$ cat config.mk
export PLATFORM = asap7
export DESIGN_NAME = ahb_to_apb_bridge_flat
export DESIGN_NICKNAME = d
export VERILOG_FILES = /design/src/rtl/ahb_to_apb_bridge_if.sv /design/src/rtl/ahb_to_apb_bridge.sv /design/src/flat_wrapper.sv
export SDC_FILE = /design/constraint.sdc
export NUM_CORES = 1
export LEC_CHECK = 0
export ABC_AREA = 1
export ABC_CLOCK_PERIOD_IN_PS = 555
export BUFFER_PORTS_ARGS = -buffer_cell BUFx2_ASAP7_75t_R
export CORE_ASPECT_RATIO = 0.8
export CORE_MARGIN = 1
export CORE_UTILIZATION = 45
export CORNER = BC
export DETAILED_ROUTE_END_ITERATION = 10
export HOLD_SLACK_MARGIN = 8.0
export PLACE_DENSITY = 0.75
export REMOVE_ABC_BUFFERS = 1
export SLEW_MARGIN = 40
export SYNTH_ARGS = -nofsm -noshare
export SYNTH_HDL_FRONTEND = slang
export SYNTH_SLANG_ARGS = --single-unit
$ cat constraint.sdc
# times in ps, capacitances in fF
create_clock -name HCLK -period 555 [get_ports HCLK]
set_input_delay 27.75 -clock HCLK [delete_from_list [all_inputs] [get_ports HCLK]]
set_output_delay 27.75 -clock HCLK [all_outputs]
set_load 2 [all_outputs]
$ cat src/rtl/ahb_to_apb_bridge_if.sv
// Bus bundle for the AHB-Lite to APB4 bridge.
// The slave modport is the bridge's view; the master modport is the view of
// the environment that drives AHB requests and answers APB accesses.
interface ahb_to_apb_bridge_if #(
  parameter int ADDRWIDTH = 16
);
  logic                 HSEL;
  logic [ADDRWIDTH-1:0] HADDR;
  logic [1:0]           HTRANS;
  logic [2:0]           HSIZE;
  logic [3:0]           HPROT;
  logic                 HWRITE;
  logic                 HREADY;
  logic [31:0]          HWDATA;
  logic                 HREADYOUT;
  logic [31:0]          HRDATA;
  logic                 HRESP;
  logic [ADDRWIDTH-1:0] PADDR;
  logic                 PSEL;
  logic                 PENABLE;
  logic                 PWRITE;
  logic [3:0]           PSTRB;
  logic [2:0]           PPROT;
  logic [31:0]          PWDATA;
  logic [31:0]          PRDATA;
  logic                 PREADY;
  logic                 PSLVERR;

  modport slave (
    input  HSEL, HADDR, HTRANS, HSIZE, HPROT, HWRITE, HREADY, HWDATA,
    input  PRDATA, PREADY, PSLVERR,
    output HREADYOUT, HRDATA, HRESP,
    output PADDR, PSEL, PENABLE, PWRITE, PSTRB, PPROT, PWDATA
  );

  modport master (
    output HSEL, HADDR, HTRANS, HSIZE, HPROT, HWRITE, HREADY, HWDATA,
    output PRDATA, PREADY, PSLVERR,
    input  HREADYOUT, HRDATA, HRESP,
    input  PADDR, PSEL, PENABLE, PWRITE, PSTRB, PPROT, PWDATA
  );
endinterface

$ cat src/rtl/ahb_to_apb_bridge.sv
// Single-clock AHB-Lite slave to APB4 master bridge. Every accepted AHB
// transfer becomes one APB SETUP/ACCESS sequence; all outputs are registered.
// Optional build macro APB_TIMEOUT_EN bounds the ACCESS-phase wait to
// TIMEOUT_CYCLES cycles and turns an expired wait into an ERROR response.
//
// state  | meaning
// IDLE   | ready, HREADYOUT=1, no APB activity
// WDATA  | AHB write data phase, HWDATA captured into PWDATA
// SETUP  | APB setup phase, PSEL=1 PENABLE=0
// ACCESS | APB access phase, PSEL=1 PENABLE=1, waiting for PREADY
// ERR1   | first ERROR cycle, HRESP=1 HREADYOUT=0
// ERR2   | second ERROR cycle, HRESP=1 HREADYOUT=1, may accept next transfer
module ahb_to_apb_bridge #(
  parameter int ADDRWIDTH      = 16,
  parameter int TIMEOUT_CYCLES = 255
) (
  input logic                HCLK,
  input logic                HRESETn,
  ahb_to_apb_bridge_if.slave bus
);

  localparam logic [2:0] ST_IDLE   = 3'd0;
  localparam logic [2:0] ST_WDATA  = 3'd1;
  localparam logic [2:0] ST_SETUP  = 3'd2;
  localparam logic [2:0] ST_ACCESS = 3'd3;
  localparam logic [2:0] ST_ERR1   = 3'd4;
  localparam logic [2:0] ST_ERR2   = 3'd5;

  logic [2:0]           state;
  logic                 hreadyout_q;
  logic                 hresp_q;
  logic [31:0]          hrdata_q;
  logic [ADDRWIDTH-1:0] paddr_q;
  logic                 psel_q;
  logic                 penable_q;
  logic                 pwrite_q;
  logic [3:0]           pstrb_q;
  logic [2:0]           pprot_q;
  logic [31:0]          pwdata_q;

  logic                 accept;
  logic                 illegal;
  logic [3:0]           strb_nxt;
  logic [ADDRWIDTH-1:0] haddr;
  logic                 timeout_hit;

  // HPROT[3:2] (cacheable/bufferable) has no APB4 counterpart.
  logic unused_hprot;
  assign unused_hprot = ^bus.HPROT[3:2];

  assign haddr  = bus.HADDR;
  assign accept = bus.HSEL & bus.HTRANS[1] & bus.HREADY & hreadyout_q &
                  ((state == ST_IDLE) | (state == ST_ERR2));

  // Size/alignment decode and write strobes for the transfer being offered
  always_comb begin
    illegal  = (bus.HSIZE > 3'd2) ||
               ((bus.HSIZE == 3'd1) && bus.HADDR[0]) ||
               ((bus.HSIZE == 3'd2) && (bus.HADDR[1:0] != 2'b00));
    strb_nxt = 4'b0000;
    if (bus.HWRITE) begin
      case (bus.HSIZE)
        3'd0:    strb_nxt = 4'b0001 << bus.HADDR[1:0];
        3'd1:    strb_nxt = bus.HADDR[1] ? 4'b1100 : 4'b0011;
        default: strb_nxt = 4'b1111;
      endcase
    end
  end

`ifdef APB_TIMEOUT_EN
  localparam int CNT_W = ($clog2(TIMEOUT_CYCLES + 1) > 8) ? $clog2(TIMEOUT_CYCLES + 1) : 8;
  logic [CNT_W-1:0] wait_cnt;

  // Terminal count is one below the limit so the error is taken on the edge
  // that would make the count equal TIMEOUT_CYCLES.
  assign timeout_hit = (wait_cnt == CNT_W'(TIMEOUT_CYCLES - 1));

  // Count ACCESS cycles spent waiting for PREADY, cleared on the way into ACCESS
  always_ff @(posedge HCLK or negedge HRESETn) begin
    if (!HRESETn) begin
      wait_cnt <= '0;
    end else if (state == ST_SETUP) begin
      wait_cnt <= '0;
    end else if ((state == ST_ACCESS) && !bus.PREADY) begin
      wait_cnt <= wait_cnt + 1'b1;
    end
  end
`else
  localparam int unused_timeout = TIMEOUT_CYCLES;
  assign timeout_hit = 1'b0;
`endif

  // Bridge FSM; every output register is loaded with its next-state value
  always_ff @(posedge HCLK or negedge HRESETn) begin
    if (!HRESETn) begin
      state       <= ST_IDLE;
      hreadyout_q <= 1'b1;
      hresp_q     <= 1'b0;
      hrdata_q    <= '0;
      paddr_q     <= '0;
      psel_q      <= 1'b0;
      penable_q   <= 1'b0;
      pwrite_q    <= 1'b0;
      pstrb_q     <= '0;
      pprot_q     <= '0;
      pwdata_q    <= '0;
    end else begin
      case (state)
        ST_IDLE, ST_ERR2: begin
          state       <= ST_IDLE;
          hreadyout_q <= 1'b1;
          hresp_q     <= 1'b0;
          if (accept) begin
            hreadyout_q <= 1'b0;
            if (illegal) begin
              state   <= ST_ERR1;
              hresp_q <= 1'b1;
            end else begin
              paddr_q  <= haddr;
              pwrite_q <= bus.HWRITE;
              pstrb_q  <= strb_nxt;
              pprot_q  <= {~bus.HPROT[0], 1'b1, bus.HPROT[1]};
              if (bus.HWRITE) begin
                state <= ST_WDATA;
              end else begin
                state  <= ST_SETUP;
                psel_q <= 1'b1;
              end
            end
          end
        end
        ST_WDATA: begin
          pwdata_q <= bus.HWDATA;
          psel_q   <= 1'b1;
          state    <= ST_SETUP;
        end
        ST_SETUP: begin
          penable_q <= 1'b1;
          state     <= ST_ACCESS;
        end
        ST_ACCESS: begin
          if (bus.PREADY) begin
            psel_q    <= 1'b0;
            penable_q <= 1'b0;
            if (bus.PSLVERR) begin
              state   <= ST_ERR1;
              hresp_q <= 1'b1;
            end else begin
              state       <= ST_IDLE;
              hreadyout_q <= 1'b1;
              if (!pwrite_q) hrdata_q <= bus.PRDATA;
            end
          end else if (timeout_hit) begin
            psel_q    <= 1'b0;
            penable_q <= 1'b0;
            state     <= ST_ERR1;
            hresp_q   <= 1'b1;
          end
        end
        ST_ERR1: begin
          state       <= ST_ERR2;
          hreadyout_q <= 1'b1;
        end
        default: begin
          state       <= ST_IDLE;
          hreadyout_q <= 1'b1;
          hresp_q     <= 1'b0;
          psel_q      <= 1'b0;
          penable_q   <= 1'b0;
        end
      endcase
    end
  end

  assign bus.HREADYOUT = hreadyout_q;
  assign bus.HRESP     = hresp_q;
  assign bus.HRDATA    = hrdata_q;
  assign bus.PADDR     = paddr_q;
  assign bus.PSEL      = psel_q;
  assign bus.PENABLE   = penable_q;
  assign bus.PWRITE    = pwrite_q;
  assign bus.PSTRB     = pstrb_q;
  assign bus.PPROT     = pprot_q;
  assign bus.PWDATA    = pwdata_q;

endmodule

$ cat src/flat_wrapper.sv
// flat-port wrapper written by rule: the top's interface ports become plain ports
module ahb_to_apb_bridge_flat 
#(
  parameter int ADDRWIDTH      = 16,
  parameter int TIMEOUT_CYCLES = 255
)
  (HCLK, HRESETn, bus_HSEL, bus_HADDR, bus_HTRANS, bus_HSIZE, bus_HPROT, bus_HWRITE, bus_HREADY, bus_HWDATA, bus_PRDATA, bus_PREADY, bus_PSLVERR, bus_HREADYOUT, bus_HRDATA, bus_HRESP, bus_PADDR, bus_PSEL, bus_PENABLE, bus_PWRITE, bus_PSTRB, bus_PPROT, bus_PWDATA);
  ahb_to_apb_bridge_if #(.ADDRWIDTH(ADDRWIDTH)) bus_i ();
  input logic HCLK;
  input logic HRESETn;
  input wire logic [$bits(bus_i.HSEL)-1:0] bus_HSEL;
  input wire logic [$bits(bus_i.HADDR)-1:0] bus_HADDR;
  input wire logic [$bits(bus_i.HTRANS)-1:0] bus_HTRANS;
  input wire logic [$bits(bus_i.HSIZE)-1:0] bus_HSIZE;
  input wire logic [$bits(bus_i.HPROT)-1:0] bus_HPROT;
  input wire logic [$bits(bus_i.HWRITE)-1:0] bus_HWRITE;
  input wire logic [$bits(bus_i.HREADY)-1:0] bus_HREADY;
  input wire logic [$bits(bus_i.HWDATA)-1:0] bus_HWDATA;
  input wire logic [$bits(bus_i.PRDATA)-1:0] bus_PRDATA;
  input wire logic [$bits(bus_i.PREADY)-1:0] bus_PREADY;
  input wire logic [$bits(bus_i.PSLVERR)-1:0] bus_PSLVERR;
  output wire logic [$bits(bus_i.HREADYOUT)-1:0] bus_HREADYOUT;
  output wire logic [$bits(bus_i.HRDATA)-1:0] bus_HRDATA;
  output wire logic [$bits(bus_i.HRESP)-1:0] bus_HRESP;
  output wire logic [$bits(bus_i.PADDR)-1:0] bus_PADDR;
  output wire logic [$bits(bus_i.PSEL)-1:0] bus_PSEL;
  output wire logic [$bits(bus_i.PENABLE)-1:0] bus_PENABLE;
  output wire logic [$bits(bus_i.PWRITE)-1:0] bus_PWRITE;
  output wire logic [$bits(bus_i.PSTRB)-1:0] bus_PSTRB;
  output wire logic [$bits(bus_i.PPROT)-1:0] bus_PPROT;
  output wire logic [$bits(bus_i.PWDATA)-1:0] bus_PWDATA;
  assign bus_i.HSEL = bus_HSEL;
  assign bus_i.HADDR = bus_HADDR;
  assign bus_i.HTRANS = bus_HTRANS;
  assign bus_i.HSIZE = bus_HSIZE;
  assign bus_i.HPROT = bus_HPROT;
  assign bus_i.HWRITE = bus_HWRITE;
  assign bus_i.HREADY = bus_HREADY;
  assign bus_i.HWDATA = bus_HWDATA;
  assign bus_i.PRDATA = bus_PRDATA;
  assign bus_i.PREADY = bus_PREADY;
  assign bus_i.PSLVERR = bus_PSLVERR;
  assign bus_HREADYOUT = bus_i.HREADYOUT;
  assign bus_HRDATA = bus_i.HRDATA;
  assign bus_HRESP = bus_i.HRESP;
  assign bus_PADDR = bus_i.PADDR;
  assign bus_PSEL = bus_i.PSEL;
  assign bus_PENABLE = bus_i.PENABLE;
  assign bus_PWRITE = bus_i.PWRITE;
  assign bus_PSTRB = bus_i.PSTRB;
  assign bus_PPROT = bus_i.PPROT;
  assign bus_PWDATA = bus_i.PWDATA;
  ahb_to_apb_bridge #(.ADDRWIDTH(ADDRWIDTH), .TIMEOUT_CYCLES(TIMEOUT_CYCLES)) u_core (.HCLK(HCLK), .HRESETn(HRESETn), .bus(bus_i));
endmodule
# --- Yosys cells after proc, flatten, opt, wreduce, memory -nomap -nowiden ---
# Index checks and enable logic that the tools add are counted.
totals:
  inputBits: 96
  reg_bits: 95
  output_inout_bits: 92
classes:
  n_eq_ne: 13
  n_reduce_logical: 18
  n_shift: 1
  n_mux: 24
  magnitude_cmp: 1
  bitwise_logic: 13
ops:
  columns: ["operator", "n"]
  rows:
  - ["one-hot mux 3 bit (5 select lines)", 1]
  - ["two-way mux 3 bit", 4]
  - ["two-way mux 1 bit", 11]
  - ["inequality test 2 bit (second input constant)", 5]
  - ["equality test 3 x 2 -> 1 bit (second input constant)", 3]
  - ["one-hot mux 1 bit (3 select lines)", 3]
  - ["AND reduction 3 bit", 3]
  - ["two-way mux 4 bit", 2]
  - ["NOT 1 bit", 8]
  - ["one-hot mux 4 bit (2 select lines)", 1]
  - ["equality test 3 x 1 -> 1 bit (second input constant)", 2]
  - ["equality test 3 bit (second input constant)", 2]
  - ["zero test 3 bit", 2]
  - ["OR reduction 2 bit", 3]
  - ["AND reduction 5 bit", 1]
  - ["AND 1 bit", 4]
  - ["one-hot mux 1 bit (4 select lines)", 1]
  - ["AND reduction 4 bit", 1]
  - ["OR reduction 4 bit", 1]
  - ["left shift 1 x 2 -> 4 bit (first input constant)", 1]
  - ["greater-than comparator 3 x 2 -> 1 bit (second input constant)", 1]
  - ["OR reduction 3 bit", 1]
  - ["logical AND 1 bit", 2]
  - ["logical OR 1 bit", 2]
  - ["5 further kinds", 5]

# --- Logic depth before layout (Yosys ltp) ---
# Gate-level depths: netlist (run 1).
depth:
  word_depth: 7
  depth_mapped: 8

# --- Worst setup path before layout (run 1) ---
# OpenSTA, ideal clock, no wires.
synth_path:
  path_type: "register to register"
  start: "register u_core.state[2]"
  end: "register u_core.paddr_q[10], in the netlist u_core.bus.PADDR[10]"
  period_less_slack_ps: 183.9
  path_stages_with_launch: 8
  required_time_ps: 540.2
  setup_slack_ps: 371.1
  setup_ps: 14.8
  arrival_time_ps: 169.2
  path_buffers: 1
  cell_sequence: "DFFASRHQNx1 > NAND2x2 > NOR2x1 > OAI21x1 > NOR2x2 > BUFx3 > NOR2x1 > AO21x1"
synth_via:
  elab_chain_cells: 4
synth_lines:
  columns: ["item", "line_no", "rtl"]
  rows:
  - ["start: declaration", "ahb_to_apb_bridge.sv:29", "logic [2:0] state;"]
  - ["start signal: assignment", "ahb_to_apb_bridge.sv:96", "state <= ST_IDLE;"]
  - ["start signal: assignment", "ahb_to_apb_bridge.sv:110", "state <= ST_IDLE;"]
  - ["start signal: assignment", "ahb_to_apb_bridge.sv:116", "state <= ST_ERR1;"]
  - ["equality test 3 bit / zero test 3 bit (equally long branches)", "ahb_to_apb_bridge.sv:53, ahb_to_apb_bridge.sv:108", null]
  - ["bitwise OR 1 bit", "ahb_to_apb_bridge.sv:53", "((state == ST_IDLE) | (state == ST_ERR2));"]
  - ["AND 1 bit", "ahb_to_apb_bridge.sv:52", "assign accept = bus.HSEL & bus.HTRANS[1] & bus.HREADY & hreadyout_q &"]
  - ["AND reduction 3 bit (no line) *", null, null]
  - ["end signal: assignment", "ahb_to_apb_bridge.sv:119", "paddr_q <= haddr;"]
  - ["end: declaration", "ahb_to_apb_bridge.sv:33", "logic [ADDRWIDTH-1:0] paddr_q;"]
# Mark *: on every way between the ends. The rest lies on a longest branch, timed or not.
# A chain may end at the register's enable or synchronous reset.

# --- Worst setup path in the final report (run 1) ---
layout_path:
  start: "register u_core.state[2]"
  end: "register u_core.pprot_q[2], in the netlist u_core.bus.PPROT[2]"
layout_via:
  elab_chain_cells: 4
layout_lines:
  columns: ["item", "line_no", "rtl"]
  rows:
  - ["equality test 3 bit / zero test 3 bit (equally long branches)", "ahb_to_apb_bridge.sv:53, ahb_to_apb_bridge.sv:108", null]
  - ["bitwise OR 1 bit", "ahb_to_apb_bridge.sv:53", null]
  - ["AND 1 bit", "ahb_to_apb_bridge.sv:52", null]
  - ["AND reduction 3 bit (no line) *", null, null]
  - ["end signal: assignment", "ahb_to_apb_bridge.sv:122", "pprot_q <= {~bus.HPROT[0], 1'b1, bus.HPROT[1]};"]
  - ["end: declaration", "ahb_to_apb_bridge.sv:38", "logic [2:0] pprot_q;"]
# Marks and branches as above.

==> results of run 1 <==
[state kept, by name, summed over array words and instances, names as in the netlist]
signal and count:
u_core.bus.HREADYOUT 1, u_core.bus.PWRITE 1, u_core.bus.PWDATA 32, u_core.bus.PADDR 16, u_core.bus.PSEL 1, u_core.bus.PENABLE 1
u_core.state 3, u_core.bus.PPROT 3, u_core.bus.HRDATA 32, u_core.bus.HRESP 1, u_core.bus.PSTRB 4
[cells in the mapped netlist (all sizes together)]
| library cell | instances | area share |
|---|---|---|
| INV | 104 | 0.072 |
| DFFASRHQN | 95 | 0.57 |
| NOR2 | 92 | 0.13 |
| AO21 | 54 | 0.075 |
| AOI21 | 40 | 0.074 |
| BUF | 19 | 0.027 |
| NAND2 | 9 | 0.014 |
| OAI21 | 6 | 0.011 |
| OAI22 | 4 | 0.0092 |
| AND2 | 2 | 0.0028 |
| AND3 | 2 | 0.0028 |
| NOR3 | 2 | 0.0051 |
| OA21 | 2 | 0.0032 |
| AOI22 | 1 | 0.0023 |
| NAND3 | 1 | 0.0025 |
| OR5 | 1 | 0.0018 |
| TIEHI | 1 | 0.00069 |
[stage by stage]
step	std cells	instance area (um2)
6_report	966	97.26
5_1_grt	966	97.26
4_1_cts	948	95.46
3_5_place_dp	774	82.29
3_3_place_gp	772	81.55
2_1_floorplan	510	65.71
[cell type report]
type / instances / area (um2) / share of cell area
Timing Repair Buffer: 365 / 27.63 / 0.2841
Tap cell: 76 / 2.216 / 0.02279
Multi-Input combinational cell: 216 / 21.11 / 0.2171
Inverter: 104 / 4.564 / 0.04692
Clock inverter: 4 / 0.3499 / 0.003598
Clock buffer: 11 / 1.225 / 0.01259
Sequential cell: 95 / 36.01 / 0.3703
Tie cell: 95 / 4.155 / 0.04272
[kinds of logic (layout without fill, tap and decap cells)]
family                 count (synthesis)  after routing
buffers and inverters                123            484
AOI/OAI and AO/OA                    107            107
other                                  1             95
DFF                                   95             95
and+or+nand+nor                      109            109
[timing repair]
action / CTS / global route
resized for setup: 0 / 0
endpoints found under the hold margin: 92 / 37
hold buffers: 159 / 16
[power groups by stage]
stage	Combinational, W	Sequential (W)	Clock (W)
5_1_grt	0.000620	0.000553	0.000155
3_3_place_gp	0.000547	0.000548	0
3_5_place_dp	0.000552	0.000552	0
6_report	0.000590	0.000545	0.000146
2_1_floorplan	0.000379	0.000540	0
4_1_cts	0.000580	0.000544	0.000148
[worst min-delay path by stage]
| stage | startpoint | end | cells after the start |
|---|---|---|---|
| 5_1_grt | bus_HWDATA[25] | u_core.bus.PWDATA[25] | 4 |
| 2_1_floorplan | HRESETn | u_core.bus.HREADYOUT | 0 |
| 4_1_cts | bus_HWDATA[14] | u_core.bus.PWDATA[14] | 2 |
| 3_3_place_gp | u_core.bus.PPROT[1] | u_core.bus.PPROT[1] | 1 |
| 3_5_place_dp | u_core.bus.PPROT[1] | u_core.bus.PPROT[1] | 1 |
| 6_report | bus_HWDATA[6] | u_core.bus.PWDATA[6] | 4 |
[critical path: stages, from the launching register on]
cell and delay (ps):
DFFASRHQNx1 63, NAND2x2 18, NOR2x1 14, OAI21x1 24, NOR2x2 61, INVx1 43
AO21x1 20
[layer usage]
| metal | up-vias | GRT usage | wire length (um) |
|---|---|---|---|
| M7 | - | 0 | 0 |
| M4 | 93 | 0.06062 | 247 |
| M3 | 379 | 0.1943 | 743 |
| M2 | 2794 | 0.2109 | 507 |
| M6 | 0 | 0 | 0 |
| M1 | 2110 | - | - |
| M5 | 0 | 0.03731 | 79 |
==> results.md, run 1 <==
* Outcome: finished clean
* Routed Antenna Nets at 0
* Pin count of the biggest net entering global routing at 67
* Period minus WS final at 262.6 ps
* Fin Setup TNS at 0 ps
* IO Port Bufs at 184
* Filler cells at 636
* Max IR drop VDD at 3134 uV
* Synth cell types at 22
* DP HPWL at between 1 and 1.5 mm
* Critical path type: flop to flop
* Via count at 5376
* Chip height at around 13 um
* Net Sw Power at 0.0004883 W
* DRT Pass-1 Iters at 3
* Hold_ws at 11.82 ps
* Worst Path Arrival at 300 ps
* Final hold vios at 0
* Setup crit end: u_core.bus.PPROT[2]
* Vias in the first global route at around 5200
* Worst-path clk slew at about 21 ps
* Setup Skew at 3.001 ps
* Fraction of layout cells with a size suffix above 1 at 0.4382
* Antenna diode count at 0
* RSZ-0062 raised after global routing: no
* Post-synthesis instance area at 63.29 um2
* WL/cell at around 1.6 um
* Max Cap Viol at 0
* Slew Viols, Final at 0
* Cell Rows at 38
* Final core occ at 0.7165
* Origin of the critical flop-to-flop path: u_core.state[2]
* Actual slew at the worst max-slew pin at around 160 ps
* Logic pwr share at 0.461
* Die X-Extent at 15.26 um
* CTS Buf Count at 9
* Clk pwr share at 0.114
* Syn. warnings at 1
* Fin nets at 982
* Simple-Gate Fraction of Synth Area at 0.1573
* Largest family of logic cells by synthesized area: compound AO/OA/AOI/OAI gates
* Root buf cell: BUFx4
* Grt ovf at 0
* FMAX at around 3800 MHz
* Total power at 0.001281 W
* Complex-gate fraction of the synthesized area at 0.1742
* Path depth of the worst reg2reg path at 6
* Power Density at 13170 nW/um2
* Register share of total power at 0.426
* CORE AREA at 135.7 um2
* Postcts setup bufs at 0
* Vias per inst at 5.565
* Worst-Skew Late Latency at 49 ps
* Worst endpoint required time at 593 ps
* Critical path fanouts, max at 41
* Final period util at 0.4732
* #FFs+latches synth at 95
* Initial Util at 0.4663
* DR iter-0 viols at approximately 160
* TritonCTS clock tree: built
* Hold Crit Class: input port to flop
* Ports at 188
* Worst r2r dst: u_core.bus.PPROT[2]
* CTS H-tree lvls at 3
* GRT Overall Usage at 0.1014
* Die area at 192.4 um2
* CP startpoint kind: flop
* Sw frac at 0.3811
* Critical path origin: u_core.state[2]
* Final setup violation count at 0
* DRC Markers at 0
* First-pass GRT wire length at roughly 2.5 mm
* Total wire length at ~1.6 mm
* Commonest non-fill, non-tap cell in the layout: BUFx2
* Synth Instances at roughly 440
* Critical path capture point type: flop
* Most frequent cells in the layout: 360 x BUFx2, 103 x INVx1, 95 x DFFASRHQNx1, 95 x TIEHIx1, 91 x NOR2x1
* Worst R2R Setup Slack at 292 ps
* Syn_area_per_cell at between 0.1 and 0.15 um2
* Clock Path Buffers at 2
* LEAKAGE at between 40 and 50 nW
* Gp weighted congestion at 0.5917
* Slew HR at 0.5060
* Pint at 0.0007930 W
* Final WS setup at 292.4 ps
* Pre-CTS setup slack at 294.2 ps
* Adder-Cell Fraction of Synth Area at 0
* Layout area overhead at 53.67%
* Register area share after synthesis at 0.5690
* Post-synthesis xor/xnor area fraction at 0
* CTS Sinks at 95
No activity file was read; power rests on OpenSTA's default activity.
==> run 2: changes to the inputs <==
ABC_CLOCK_PERIOD_IN_PS = 230   (was 555)
PLACE_DENSITY = 0.78   (was 0.75)
clock period = 230 ps   (was 555 ps; I/O delays follow)
==> results.md, run 2 (synthesis results as in run 1) <==
* Commonest non-fill, non-tap cell in the layout: BUFx2
* Die area at 192.4 um2
* Worst R2R Setup Slack at roughly 6.4 ps
* Worst Path Arrival at 261 ps
* DRT Pass-1 Iters at 4
* Final hold vios at 0
* Worst Hold Path Cells at 5
* Worst endpoint required time at 268 ps
* DR iter-0 viols at 165
* Worst-Skew Late Latency at 48 ps
* RSZ-0062 raised after global routing: no
* Actual slew at the worst max-slew pin at 164.1 ps
* Critical path type: flop to flop
* IO Port Bufs at 184
* Hold Path Origin: bus_HWDATA[30]
* Via count at 6450
* GRT Overall Usage at 0.1042
* Root buf cell: BUFx4
* Fraction of layout cells with a size suffix above 1 at 0.5270
* Layout area overhead at 71.90%
* Routed length on M4 at roughly 300 um
* Setup Skew at ~2.6 ps
* Gp weighted congestion at roughly 0.6
* Critical path capture point type: flop
* Chip height at 12.61 um
* WHS Endpoint: u_core.bus.PWDATA[30]
* Fin area at approximately 110 um2
* M3 wire len at 1.024 mm
* DRC Markers at 0
* Pin count of the biggest net entering global routing at 62
* Filler cells at 543
* Fin Setup TNS at 0 ps
* First-pass GRT wire length at about 2.6 mm
* Outcome: finished clean
* CTS Buf Count at 9
* Vias in the first global route at 5355
* Total wire length at 1.974 mm
* Clock Path Buffers at 2
* WL/cell at 1.742 um
* Placed Instance Area at ~82 um2
* CTS Sinks at 95
* Final period util at 0.9721
* Max IR drop VDD at ~11000 uV
* Finished Layout Cells at ~1100
* CP startpoint kind: flop
* DP HPWL at 1.063 mm
* Vias per inst at 5.693
* Sequential cell area at 36.01 um2
* Crit-path cells: NAND2x1 -> OR5x2 -> BUFx3 -> NOR2x1 -> BUFx2 -> AOI21x1 -> BUFx2
* Fin nets at 1148
* Slew HR at 0.4871
* Initial Util at 0.4663
* CORE AREA at 135.7 um2
* Slew Viols, Final at 0
* Cell Rows at 38
* Hold Crit Class: input port to flop
* Slowest stage cell, crit path: DFFASRHQNx1
* Period minus WS final at 223.6 ps
* Area of the multi-input gates at 21.01 um2
* Worst-path clk slew at just over 20 ps
* Path depth of the worst reg2reg path at 7
* Max Cap Viol at 0
* Critical path fanouts, max at 19
* CTS H-tree lvls at 3
* Origin of the critical flop-to-flop path: u_core.state[2]
* LEAKAGE at 56.26 nW
* Worst r2r dst: u_core.bus.HRDATA[14]
* Worst stage delay on the critical path at 62 ps
* M2 wire length at roughly 570 um
* Antenna diode count at 0
* Routed Antenna Nets at 0
* Most frequent cells in the layout: 517 x BUFx2, 103 x INVx1, 95 x DFFASRHQNx1, 95 x TIEHIx1, 91 x NOR2x1
* Most used cell along the critical path: BUFx2
* Die X-Extent at 15.26 um
* Ports at roughly 190
* Grt ovf at 0
* Final setup violation count at 0
* Power Density at around 32000 nW/um2
* Hold_ws at 9.984 ps
* TritonCTS clock tree: built
* FMAX at 4472 MHz
* DP Cell Count at 779
## run 2: cell types whose count changed in the layout (fill, tap and decap cells not counted), sizes merged
cell,delta
BUF,+167
## run 2: worst max path at each step
stage | from | endpoint | slack [ps] | depth (start not counted)
6_report | u_core.state[2] | u_core.bus.HRDATA[14] | 6 | 7
4_1_cts | u_core.state[1] | u_core.bus.HRDATA[20] | 10 | 8
5_1_grt | u_core.state[2] | u_core.bus.HRDATA[4] | 3 | 7
3_5_place_dp | u_core.state[0] | u_core.bus.PSTRB[1] | 22 | 7
2_1_floorplan | u_core.state[2] | u_core.bus.HRDATA[0] | -120 | 4
3_3_place_gp | u_core.state[0] | u_core.bus.PSTRB[2] | 26 | 7
## run 2: power breakdown
part	total, W	internal, W	switching [W]
combinational	0.00182	0.000972	0.000845
sequential	0.00132	0.00107	0.000253
clock	0.000373	0.000158	0.000215
total	0.00351	0.00220	0.00131
## run 2: layer usage
layer  GRT usage  up-vias  part of all wire
M6             0        0                 0
M4       0.07058       84              0.15
M1             -     2443                 -
M2        0.2165     3390              0.29
M5       0.02692        0             0.037
M3        0.2022      533              0.52
M7             0        -                 0
## run 2: what timing repair did
action,CTS,global route
endpoints found under the hold margin,188,131
endpoints found under the setup margin,0,10
resized for setup,0,0
hold buffers,162,170
setup buffers,0,6
## run 2: layout make-up
type | count | share of cell area
clock buffer | 12 | 0.01287
clock inverter | 4 | 0.003082
inverter | 104 | 0.04195
multi-input combinational | 216 | 0.1931
sequential | 95 | 0.3310
tap | 76 | 0.02037
tie | 95 | 0.03819
timing repair buffer | 531 | 0.3594
## run 2: per-stage QoR
step | setup slack, ps | util | power (W)
global route | 2.737 | 0.8015 | 0.003626
floorplan | -120.3 | - | 0.002217
CTS | 9.912 | 0.7063 | 0.003210
finish | 6.407 | 0.8015 | 0.003515
detailed placement | 21.83 | 0.6066 | 0.002665
global placement | 26.23 | 0.6066 | 0.002639
## run 2: critical path: cells and delay by family (launching register included)
kind	cells	cell delay (ps)
buffers and inverters	3	65
and+or+nand+nor	3	67
AOI/OAI and AO/OA	1	9
DFF	1	62
==> run 3: changes to the inputs <==
CORE_UTILIZATION = 40   (was 45)
PLACE_DENSITY = 0.71   (was 0.78)
==> results.md, run 3 (synthesis results as in run 1) <==
* Critical path type: flop to flop
* FMAX at 4283 MHz
* CORE AREA at 154.8 um2
* Fin nets at 1157
* DRT Pass-1 Iters at 4
* CTS Buf Count at 9
* Setup Skew at 3.843 ps
* Final period util at 1.015
* Die X-Extent at approximately 16 um
* Slew HR at 0.6732
* IO Port Bufs at 184
* Worst endpoint required time at 267 ps
* Fin Setup TNS at -11.56 ps
* Worst-path clk slew at about 21 ps
* CTS Sinks at 95
* Slowest stage cell, crit path: DFFASRHQNx1
* Hold_ws at roughly 9.6 ps
* DP Cell Count at 785
* Final setup violation count at 8
* Layout area overhead at 73.23%
* Buf/Inv on CP at 3
* Clock Path Buffers at 2
* Initial Util at 0.4088
* Filler cells at just over 700
* Power Density at 31730 nW/um2
* Final core occ at 0.7082
* DRC Markers at 0
* First-pass GRT wire length at 2.553 mm
* Critical path fanouts, max at 43
* Grt ovf at 0
* Pre-CTS setup slack at 16.57 ps
* Worst stage delay on the critical path at 60 ps
* Fraction of layout cells with a size suffix above 1 at 0.5305
* Total wire length at 1.829 mm
* DP HPWL at 1.065 mm
* Vias in the first global route at roughly 5400
* Max IR drop VDD at 10420 uV
* Gp weighted congestion at 0.5484
* Routed Antenna Nets at 0
* Period minus WS final at 233.5 ps
* Worst-Skew Late Latency at approximately 50 ps
* Critical path capture point type: flop
* Root buf cell: BUFx4
* Die area at 212.8 um2
* GRT Overall Usage at 0.09203
* Finished Layout Cells at around 1100
* WL/cell at 1.595 um
* Vias per inst at 5.412
* Commonest non-fill, non-tap cell in the layout: BUFx2
* CP startpoint kind: flop
* Cell Rows at just over 40
* Actual slew at the worst max-slew pin at 104.6 ps
* Failing checks: setup timing
* DR iter-0 viols at 163
* Slew Viols, Final at 0
* Outcome: finished with violations
* Final WS setup at -3.507 ps
* CTS H-tree lvls at 3
* LEAKAGE at 56.56 nW
* Hold Crit Class: input port to flop
* Pin count of the biggest net entering global routing at 44
* Max Cap Viol at 0
* Via count at 6207
* Antenna diode count at 0
* Final hold vios at 0
* Worst Path Arrival at 271 ps
* Worst path top cell family by delay: simple AND/OR/NAND/NOR gates
* Ports at 188
* Crit-path cells: NAND2x1 -> OR5x2 -> BUFx8 -> NOR2x1 -> BUFx2 -> AOI21x1 -> BUFx2
* Chip height at approximately 13 um
* TritonCTS clock tree: built
* Most used cell along the critical path: BUFx2
* Most frequent cells in the layout: 531 x BUFx2, 103 x INVx1, 95 x DFFASRHQNx1, 95 x TIEHIx1, 91 x NOR2x1
[run 3: final timing paths]
check / depth (start not counted) / startpoint / endpoint / slack, ps
worst max-delay path: 7 / u_core.state[2] / u_core.bus.HRDATA[14] / -4
worst min-delay path: 6 / bus_PSLVERR / u_core.bus.HRESP / 10
worst max register to register: 7 / u_core.state[2] / u_core.bus.HRDATA[14] / -4
worst min register to register: 1 / u_core.bus.PPROT[1] / u_core.bus.PPROT[1] / 38
max in group asynchronous: 5 / HRESETn / u_core.bus.HREADYOUT / 157
min in group asynchronous: 5 / HRESETn / u_core.bus.PWDATA[30] / 12
[run 3: layer usage]
| layer | track usage | share of wire | wire [um] | vias to the layer above |
|---|---|---|---|---|
| M6 | 0 | 0 | 0 | 0 |
| M1 | - | - | - | 2460 |
| M5 | 0.02491 | 0.039 | 71 | 0 |
| M4 | 0.05793 | 0.13 | 236 | 83 |
| M2 | 0.1923 | 0.32 | 593 | 3211 |
| M3 | 0.1799 | 0.51 | 928 | 453 |
| M7 | 0 | 0 | 0 | - |
[run 3: repair_timing]
item / 4_1_cts / 5_1_grt
hold endpoints to repair: 123 / 94
gates resized for setup: 0 / 2
setup buffers: 0 / 2
hold buffers: 161 / 184
endpoints found under the setup margin: 0 / 27
[run 3: worst min-delay path: stages]
cell,delay (ps)
BUFx2,10
BUFx2,13
INVx1,6
AOI21x1,7
NAND2x1,7
OA21x2,16
[run 3: where the power goes]
group	total [W]	switching [W]	internal [W]
sequential	0.00132	0.000244	0.00107
combinational	0.00179	0.000823	0.000970
clock	0.000370	0.000202	0.000168
[run 3: through the flow]
| step | total power, W | area (um2) |
|---|---|---|
| after floorplan | 0.002217 | 65.71 |
| after global placement | 0.002645 | 82.57 |
| after detailed placement | 0.002667 | 82.57 |
| after CTS | 0.003227 | 95.99 |
| after global routing | 0.003605 | 109.6 |
| final | 0.003479 | 109.6 |
[run 3: area by class of cell]
cell class                      count  area [um2]  area share
Sequential cell                    95       36.01      0.3285
Tap cell                           82       2.391     0.02181
Multi-Input combinational cell    216       21.01      0.1916
Inverter                          104       4.564     0.04162
Tie cell                           95       4.155     0.03790
Clock inverter                      2      0.1604    0.001463
Clock buffer                       13       1.531     0.01396
Timing Repair Buffer              540       39.82      0.3632
